## src/rtl/dtc_pkg.sv

```systemverilog
`default_nettype none
// +------------------------------------------------------------------+
// | dtc_pkg : shared types and default sizes for the dtc_* blocks      |
// | Revision: 1.0                                                      |
// +------------------------------------------------------------------+
package dtc_pkg;

  localparam int DTC_N_FEAT = 12;
  localparam int DTC_N_CLS  = 3;

  typedef enum logic [1:0] {
    COLLECT = 2'd0,
    DRAIN   = 2'd1,
    EVAL    = 2'd2,
    HOLD    = 2'd3
  } dtc_state_t;

endpackage
`default_nettype wire

```

## src/rtl/dtc_stream_frontend_if.sv

```systemverilog
`default_nettype none
// +------------------------------------------------------------------+
// | dtc_stream_frontend_if : serial sample input and result handshake  |
// | Revision: 1.0                                                      |
// +------------------------------------------------------------------+
interface dtc_stream_frontend_if
  import dtc_pkg::*;
#(
  parameter int N_CLS = DTC_N_CLS
);

  logic             s_valid;
  logic             s_data;
  logic             s_last;
  logic             s_ready;
  logic             m_valid;
  logic [N_CLS-1:0] m_class;
  logic             m_err;
  logic             m_ready;

  // Master is the sample source / result consumer side.
  modport master (
    output s_valid, s_data, s_last, m_ready,
    input  s_ready, m_valid, m_class, m_err
  );

  modport slave (
    input  s_valid, s_data, s_last, m_ready,
    output s_ready, m_valid, m_class, m_err
  );

endinterface
`default_nettype wire

```

## src/rtl/dtc_bit_assembler.sv

```systemverilog
`default_nettype none
// +------------------------------------------------------------------+
// | dtc_bit_assembler : serial-to-parallel feature frame builder        |
// | Revision: 1.0                                                      |
// +------------------------------------------------------------------+
module dtc_bit_assembler
  import dtc_pkg::*;
#(
  parameter int N_FEAT    = DTC_N_FEAT,
  parameter int LSB_FIRST = 1
) (
  input  logic              clk,
  input  logic              rst_n,
  input  logic              bit_en,
  input  logic              bit_data,
  input  logic              clr,
  output logic [N_FEAT-1:0] feat,
  output logic              last_pos,
  output logic              cnt_zero
);

  // One extra count value so the counter can sit at N_FEAT after a full frame.
  localparam int c_cnt_w = $clog2(N_FEAT + 1);

  logic [c_cnt_w-1:0] r_cnt;
  logic [N_FEAT-1:0]  r_feat;
  logic [c_cnt_w-1:0] w_pos;

  if (LSB_FIRST != 0) begin : g_lsb_first
    assign w_pos = r_cnt;
  end else begin : g_msb_first
    assign w_pos = c_cnt_w'(N_FEAT - 1) - r_cnt;
  end

  always_ff @(posedge clk or negedge rst_n) begin
    if (!rst_n) begin
      r_cnt  <= '0;
      r_feat <= '0;
    end else if (clr) begin
      r_cnt  <= '0;
      r_feat <= '0;
    end else if (bit_en) begin
      r_cnt <= r_cnt + 1'b1;
      for (int i = 0; i < N_FEAT; i++) begin
        if (w_pos == c_cnt_w'(i)) r_feat[i] <= bit_data;
      end
    end
  end

  assign feat     = r_feat;
  assign last_pos = (r_cnt == c_cnt_w'(N_FEAT - 1));
  assign cnt_zero = (r_cnt == '0);

endmodule
`default_nettype wire

```

## src/rtl/dtc_stream_frontend.sv

```systemverilog
`default_nettype none
// +------------------------------------------------------------------+
// | dtc_stream_frontend : serial feature intake, settle, class capture  |
// | Revision: 1.0                                                      |
// +------------------------------------------------------------------+
module dtc_stream_frontend
  import dtc_pkg::*;
#(
  parameter int N_FEAT    = DTC_N_FEAT,
  parameter int N_CLS     = DTC_N_CLS,
  parameter int CLS_LAT   = 0,
  parameter int LSB_FIRST = 1,
  parameter int CNT_W     = 16
) (
  input  logic                  clk,
  input  logic                  rst_n,
  dtc_stream_frontend_if.slave  bus,
  output logic [N_FEAT-1:0]     feat_o,
  input  logic [N_CLS-1:0]      cls_i,
  output logic [CNT_W-1:0]      frame_cnt,
  output logic                  busy
);

  localparam int c_wait_w = 3;

  dtc_state_t          r_state;
  logic [c_wait_w-1:0] r_wait;
  logic                r_err;
  logic [N_CLS-1:0]    r_class;
  logic                r_merr;
  logic [CNT_W-1:0]    r_frame_cnt;

  logic w_s_ready;
  logic w_bit_acc;
  logic w_last_pos;
  logic w_cnt_zero;
  logic w_res_xfer;

  // Handshake outputs depend on state alone, never on m_ready.
  assign w_s_ready  = (r_state == COLLECT) || (r_state == DRAIN);
  assign w_bit_acc  = bus.s_valid && w_s_ready;
  assign w_res_xfer = (r_state == HOLD) && bus.m_ready;

  dtc_bit_assembler #(
    .N_FEAT    (N_FEAT),
    .LSB_FIRST (LSB_FIRST)
  ) u_asm (
    .clk      (clk),
    .rst_n    (rst_n),
    .bit_en   (bus.s_valid && (r_state == COLLECT)),
    .bit_data (bus.s_data),
    .clr      (w_res_xfer),
    .feat     (feat_o),
    .last_pos (w_last_pos),
    .cnt_zero (w_cnt_zero)
  );

  always_ff @(posedge clk or negedge rst_n) begin
    if (!rst_n) begin
      r_state     <= COLLECT;
      r_wait      <= '0;
      r_err       <= 1'b0;
      r_class     <= '0;
      r_merr      <= 1'b0;
      r_frame_cnt <= '0;
    end else begin
      case (r_state)
        COLLECT: begin
          if (w_bit_acc) begin
            if (w_last_pos) begin
              r_state <= bus.s_last ? EVAL : DRAIN;
              r_err   <= !bus.s_last;
            end else if (bus.s_last) begin
              r_state <= EVAL;
              r_err   <= 1'b1;
            end
          end
        end
        DRAIN: begin
          if (w_bit_acc && bus.s_last) r_state <= EVAL;
        end
        EVAL: begin
          // r_wait is zero on entry; the capture happens on the final EVAL cycle.
          if (r_wait == c_wait_w'(CLS_LAT)) begin
            r_class <= cls_i;
            r_merr  <= r_err;
            r_wait  <= '0;
            r_state <= HOLD;
          end else begin
            r_wait <= r_wait + 1'b1;
          end
        end
        HOLD: begin
          if (bus.m_ready) begin
            r_frame_cnt <= r_frame_cnt + 1'b1;
            r_state     <= COLLECT;
          end
        end
        default: r_state <= COLLECT;
      endcase
    end
  end

  assign bus.s_ready = w_s_ready;
  assign bus.m_valid = (r_state == HOLD);
  assign bus.m_class = r_class;
  assign bus.m_err   = r_merr;
  assign frame_cnt   = r_frame_cnt;
  assign busy        = (r_state != COLLECT) || !w_cnt_zero;

endmodule
`default_nettype wire

```

## src/flat_wrapper.sv

```systemverilog
// flat-port wrapper written by rule: the top's interface ports become plain ports
module dtc_stream_frontend_flat import dtc_pkg::*;
#(
  parameter int N_FEAT    = DTC_N_FEAT,
  parameter int N_CLS     = DTC_N_CLS,
  parameter int CLS_LAT   = 0,
  parameter int LSB_FIRST = 1,
  parameter int CNT_W     = 16
)
  (clk, rst_n, feat_o, cls_i, frame_cnt, busy, bus_s_valid, bus_s_data, bus_s_last, bus_m_ready, bus_s_ready, bus_m_valid, bus_m_class, bus_m_err);
  dtc_stream_frontend_if #(.N_CLS(N_CLS)) bus_i ();
  input  logic clk;
  input  logic rst_n;
  output logic [N_FEAT-1:0] feat_o;
  input  logic [N_CLS-1:0] cls_i;
  output logic [CNT_W-1:0] frame_cnt;
  output logic busy;
  input wire logic [$bits(bus_i.s_valid)-1:0] bus_s_valid;
  input wire logic [$bits(bus_i.s_data)-1:0] bus_s_data;
  input wire logic [$bits(bus_i.s_last)-1:0] bus_s_last;
  input wire logic [$bits(bus_i.m_ready)-1:0] bus_m_ready;
  output wire logic [$bits(bus_i.s_ready)-1:0] bus_s_ready;
  output wire logic [$bits(bus_i.m_valid)-1:0] bus_m_valid;
  output wire logic [$bits(bus_i.m_class)-1:0] bus_m_class;
  output wire logic [$bits(bus_i.m_err)-1:0] bus_m_err;
  assign bus_i.s_valid = bus_s_valid;
  assign bus_i.s_data = bus_s_data;
  assign bus_i.s_last = bus_s_last;
  assign bus_i.m_ready = bus_m_ready;
  assign bus_s_ready = bus_i.s_ready;
  assign bus_m_valid = bus_i.m_valid;
  assign bus_m_class = bus_i.m_class;
  assign bus_m_err = bus_i.m_err;
  dtc_stream_frontend #(.N_FEAT(N_FEAT), .N_CLS(N_CLS), .CLS_LAT(CLS_LAT), .LSB_FIRST(LSB_FIRST), .CNT_W(CNT_W)) u_core (.clk(clk), .rst_n(rst_n), .bus(bus_i), .feat_o(feat_o), .cls_i(cls_i), .frame_cnt(frame_cnt), .busy(busy));
endmodule
```

## config.mk

```make
export PLATFORM = ihp-sg13g2
export DESIGN_NAME = dtc_stream_frontend_flat
export DESIGN_NICKNAME = d
export VERILOG_FILES = /design/src/rtl/dtc_pkg.sv /design/src/rtl/dtc_stream_frontend_if.sv /design/src/rtl/dtc_bit_assembler.sv /design/src/rtl/dtc_stream_frontend.sv /design/src/flat_wrapper.sv
export SDC_FILE = /design/constraint.sdc
export NUM_CORES = 1
export LEC_CHECK = 0
export ABC_AREA = 1
export BUFFER_PORTS_ARGS = -buffer_cell sg13g2_buf_4
export CAP_MARGIN = 30
export CORE_MARGIN = 25
export CORE_UTILIZATION = 55
export CTS_CLUSTER_DIAMETER = 60
export DETAILED_ROUTE_END_ITERATION = 6
export GPL_TIMING_DRIVEN = 0
export PLACE_DENSITY = 0.82
export REMOVE_ABC_BUFFERS = 1
export SETUP_SLACK_MARGIN = 0.4
export SYNTH_ARGS = -nofsm -noshare
export SYNTH_HDL_FRONTEND = slang
export SYNTH_SLANG_ARGS = --single-unit
```

## constraint.sdc

```tcl
create_clock -name clk -period 2.4 [get_ports clk]
set_input_delay 0.24 -clock clk [delete_from_list [all_inputs] [get_ports clk]]
set_output_delay 0.24 -clock clk [all_outputs]
set_load 0.01 [all_outputs]
```

==> flow_summary.toml, run 1 <==
[status]
status = "complete, no violations"

[routing]
post-route-drc-count = 0
routed-wl-metal3_mm = 2.812
vias = 1484
metal4_length_microns = 84
metal2Wirelength_mm = 3.234
wirelength_mm = 6.131
initialDrtViolationCount = 95
wl_per_cell_microns = 23.05
ant_nets = 0
first_pass_iters = 4
via_per_inst = 5.579

[cells_and_area]
drive_gt1_frac = 0.2331
seq_area_sq_um = 2058
layout_common_cells = "52 x buf_4, 42 x dfrbpq_1, 30 x inv_1"
multiInputGateArea_sq_um = 1239
fillers = 278
num-nets-final = 271
diodes = 0
syn2layout_area_growth_pct = 24.78
mostFrequentLayoutCell = "buf_4"

[worst_setup_path]
r2r_end = "u_core.u_asm.feat[2]"
critical_path_required_ns = 2.50
r2r_slack_ns = 0.80
start_kind = "register"
cp.arrival_ns = 1.70
r2r_cells = 11
worstPathMaxFanout = 8
crit_type = "reg2reg"
r2r_start = "u_core.r_state[0]"
cp-end-kind = "register"

[floorplan]
placeableCoreArea_sq_um = 5951
die_area_sq_um = 16750
die_w_microns = 129.4
ios = 44
rows = 20
nWellTaps = 0
initial_utilization = 0.5832
die_h_microns = 129.4

[synthesis]
yosys.area.top_type_share = 0.5928
ys_warn_count = 1
synth_cell_types = 22
synthesis.area_sq_um = 3471
seq_area_frac_synth = 0.5928
syn_inst = 198
synth.top_cells.by_area = "dfrbpq_1 59%, a21oi_1 6.0%, xnor2_1 4.6%, nor2_1 4.2%, inv_1 3.8%"
ys_ff_latch = 42
synth.largest_area_cell = "dfrbpq_1"
syn_avg_cell_area_sq_um = 17.53

[clock_tree]
numCtsBuffers = 9
cts_tree = "built"
ctsHoldBuffers = 0
path_clk_slew_ns = 0.04
cts.sink_count = 42
clkLatencyLatePin_ns = 0.22
postCtsSetupRepairBufs = 0
postCtsResizedCells = 0
htree_num_levels = 3
clockBufferDepth = 2
root_buffer = "buf_4"

[sta]
tightestPinTransition_ns = 0.2229
slew_headroom = 0.9111
max_freq_mhz = 625.4
fin_crit_ns = 1.599
drv_fanout = 0
rsz0062_at_grt = "no"
fin_hold_ws_ns = 0.1861
skew_ns = 0.004061
setup_tns_ns = 0
drv_slew = 0
fin_ws_ns = 0.8011
period_share = 0.6662
setup_viol = 0
hold_viol_final = 0

[power_and_ir_drop]
ir_drop_mv = 3.342
leakage_nw = 128.2
powerDensity_nw_per_um2 = 464.1
power.total_mw = 2.010

[hold_path]
worstHoldPathType = "in2reg"
min_path_cells = 2
whs_endpoint = "u_core.r_err"
min_from = "bus_s_last"

[placed_design]
port_buffers = 43
pre_cts_slack_ns = 0.7829
place_congestion = 0.4731
post-dp-hpwl_mm = 4.923

[grt]
grt_pass1_wl_mm = 9.619
grt_max_degree = 9
grt_util_all_layers = 0.05356
overflow = 0
antenna_found_initial = 0
grt_pass1_vias = 1567

[run]
cap_violations = 0
[critical path: stages (launching register included)]
cell      delay, ns
dfrbpq_1       0.22
nand2_1        0.11
nor2_1         0.12
buf_1          0.15
inv_1          0.05
buf_1          0.15
buf_1          0.18
nand2_1        0.09
buf_1          0.18
inv_1          0.12
nor2_1         0.08
a21oi_1        0.04
[cells by family after synthesis]
family | after synthesis | synth area share
buf+inv | 30 | 0.05018
simple gates | 76 | 0.1918
flops | 42 | 0.5928
xor+xnor | 15 | 0.06273
mux | 4 | 0.02091
compound gates | 31 | 0.08154
[cell type report]
| class | count | area share |
|---|---|---|
| Inverter | 28 | 0.03687 |
| Clock buffer | 9 | 0.03016 |
| Sequential cell | 42 | 0.4751 |
| Timing Repair Buffer | 55 | 0.1642 |
| Clock inverter | 6 | 0.007541 |
| Multi-Input combinational cell | 126 | 0.2861 |
[per-stage QoR]
step | util | cell area [sq um] | cells
4_1_cts | 0.7277 | 4331 | 266
3_5_place_dp | 0.7003 | 4168 | 251
3_3_place_gp | 0.6857 | 4081 | 239
5_1_grt | 0.7277 | 4331 | 266
6_report | 0.7277 | 4331 | 266
2_1_floorplan | - | 3456 | 196
[routing by layer]
layer,vias up,global-route usage,part of all wire
Metal5,-,0,0
Metal4,0,0.0008518,0.014
Metal3,20,0.08663,0.46
Metal2,649,0.1320,0.53
Metal1,815,-,-
[power breakdown]
part / internal [mW] / switching [mW]
clock network: 0.145 / 0.156
logic: 0.241 / 0.238
registers: 1.15 / 0.0810
total: 1.53 / 0.475
[how the worst max path moves through the flow]
| stage | slack, ns | endpoint | startpoint | cells after the start |
|---|---|---|---|---|
| floorplan | 1.04 | u_core.frame_cnt[15] | u_core.r_state[0] | 6 |
| CTS | 0.78 | u_core.u_asm.feat[2] | u_core.r_state[0] | 11 |
| finish | 0.80 | u_core.u_asm.feat[2] | u_core.r_state[0] | 11 |
| global placement | 0.60 | u_core.u_asm.feat[8] | bus_m_ready | 8 |
| global route | 0.56 | u_core.u_asm.feat[0] | u_core.r_state[0] | 11 |
| detailed placement | 0.78 | u_core.u_asm.feat[2] | bus_m_ready | 12 |
[synthesized netlist by cell type]
library cell / number
nor3_1: 10
and2_1: 1
nor4_1: 2
nor2_2: 2
inv_1: 24
buf_1: 2
nand3_1: 12
dfrbpq_1: 42
a22oi_1: 1
nand3b_1: 1
nor2b_1: 4
nand4_1: 4
xor2_1: 4
xnor2_1: 11
a21oi_1: 23
mux2_1: 4
nand2_1: 16
nand2_2: 1
inv_2: 4
nor3_2: 3
o21ai_1: 7
nor2_1: 20
[registers in the layout, indices dropped and copies added (netlist names)]
register / cells
u_core.bus.m_class: 3
u_core.r_err: 1
u_core.bus.m_err: 1
u_core.r_wait: 3
u_core.u_asm.feat: 12
u_core.r_state: 2
u_core.u_asm.r_cnt: 4
u_core.frame_cnt: 16
Note: power is estimated with default switching activity, not from simulation.
==> run 2: changes to the inputs <==
CORE_UTILIZATION = 54   (was 55)
PLACE_DENSITY = 0.81   (was 0.82)
clock period = 1.5 ns   (was 2.4 ns; I/O delays follow)
==> run 2 against run 1 <==
Compared with the run above:
- core utilization increased by 9.8 points
- sequential share of layout area shrank 5.9 points
- global-route usage rose by 0.34 points
- fmax grew 30%
- non-clock buffer count is 41 higher
- worst hold slack lost 0.088 ns
- via count is 20% higher
- critical path type unchanged
- largest power group unchanged
==> flow_summary.toml, run 2 (synthesis gave the netlist of run 1 again) <==
[routing]
via_per_inst = 5.821
routed-wl-metal3_mm = 3.303
post-route-drc-count = 0
metal2Wirelength_mm = 3.940
wl_per_cell_microns = 24.92
ant_nets = 0
vias = 1787
wirelength_mm = 7.650
dr.max_layer_used = "Metal4"
first_pass_iters = 4
initialDrtViolationCount = 119
metal4_length_microns = 406

[clock_tree]
numCtsBuffers = 9
clkLatencyLatePin_ns = 0.22
path_clk_slew_ns = 0.04
htree_num_levels = 3
root_buffer = "buf_4"
clockBufferDepth = 2
cts.sink_count = 42
cts_tree = "built"

[sta]
drv_slew = 0
tightestPinTransition_ns = 0.2361
fin_ws_ns = 0.2737
slew_headroom = 0.9058
fin_hold_ws_ns = 0.09840
fin_crit_ns = 1.226
skew_ns = 0.002188
rsz0062_at_grt = "yes"
max_freq_mhz = 815.5
hold_viol_final = 0
drv_fanout = 0
period_share = 0.8175
setup_viol = 0

[status]
status = "complete, no violations"

[floorplan]
die_area_sq_um = 16940
ios = 44
nWellTaps = 0
placeableCoreArea_sq_um = 6024
die_w_microns = 130.2
initial_utilization = 0.5762
rows = 20
die_h_microns = 130.2

[grt]
grt_max_degree = 9
grt_util_all_layers = 0.05695
grt_pass1_wl_mm = 10.87
grt_pass1_vias = 1697
antenna_found_initial = 0
overflow = 0

[run]
cap_violations = 0

[power_and_ir_drop]
leakage_nw = 109.0
power.total_mw = 3.554
powerDensity_nw_per_um2 = 714.7
ir_drop_mv = 6.613

[cells_and_area]
final_cells = 307
layout_common_cells = "54 x buf_4, 40 x buf_1, 35 x dfrbpq_1"
num-nets-final = 312
diodes = 0
syn2layout_area_growth_pct = 43.28
drive_gt1_frac = 0.3909
mostFrequentLayoutCell = "buf_4"
largest_reg_flops = 16

[placed_design]
post-dp-hpwl_mm = 5.112
place_congestion = 0.5023
pre_cts_slack_ns = -0.1118
port_buffers = 43
placedCellCount = 251

[hold_path]
worstHoldPathType = "in2reg"

[worst_setup_path]
cpPeakStageDelay_ns = 0.19
critical_path_buf_inv_count = 2
worstPathMaxFanout = 2
cp.arrival_ns = 1.33
cp-end-kind = "register"
start_kind = "register"
critical-path-top-delay-family = "simple AND/OR/NAND/NOR gates"
cp_common_cell = "nor3_2"
crit_type = "reg2reg"
slowest_stage = "dfrbpq_2"
path_cells = "inv_2 > nor3_2 > nand4_1 > nor3_2 > buf_1 > nand3_1 > nor3_2 > nand3_1 > xnor2_1"
critical_path_required_ns = 1.61
## run 2: changes by cell type in the layout (fill, tap and decap cells not counted), moves of 7 or more
cell      previous run  this run
nor2_1              20         9
dfrbpq_1            42        35
buf_1               12        40
dfrbpq_2             0         7
inv_1               30        23
nor2_2               2        13
## run 2: path summary, 6_finish.rpt
check / from / to / slack, ns / depth (start not counted)
max: u_core.frame_cnt[2] / u_core.frame_cnt[15] / 0.27 / 9
min: bus_s_last / u_core.r_err / 0.1 / 2
max reg2reg: u_core.frame_cnt[2] / u_core.frame_cnt[15] / 0.27 / 9
min reg2reg: u_core.frame_cnt[15] / u_core.frame_cnt[15] / 0.28 / 1
max in group asynchronous: rst_n / u_core.frame_cnt[12] / 0.90 / 3
min in group asynchronous: rst_n / u_core.u_asm.r_cnt[0] / 0.27 / 2
## run 2: layout make-up
cell class	count	area [sq um]
multi-input cells	126	1393
flip-flops and latches	42	2070
fillers	217	1051
inverters	28	194.1
clock buffers	9	130.6
repair buffers	96	1152
clock inverters	6	32.66
## run 2: timing repair
action / in CTS / in global routing
resized for setup: 25 / 43
setup endpoints to repair: 24 / 26
pin swaps: 10 / 22
setup buffers: 16 / 25
hold buffers: 0 / 0
## run 2: where the power goes
group          switching [mW]  internal [mW]
clock network           0.258          0.232
logic                   0.512          0.572
registers               0.126           1.85
total                   0.896           2.66
## run 2: routing by layer
metal   track usage  vias to the layer above
Metal5            0                        -
Metal4            0                        0
Metal3      0.09029                       59
Metal2       0.1434                      822
Metal1            -                      906
## run 2: metrics by stage
stage / util / instance area [sq um] / setup TNS, ns
after CTS: 0.7572 / 4561 / 0
final: 0.8256 / 4973 / 0
after floorplan: - / 3456 / 0
after global placement: 0.6774 / 4081 / -2.764
after detailed placement: 0.6919 / 4168 / -0.4175
after global routing: 0.8256 / 4973 / 0
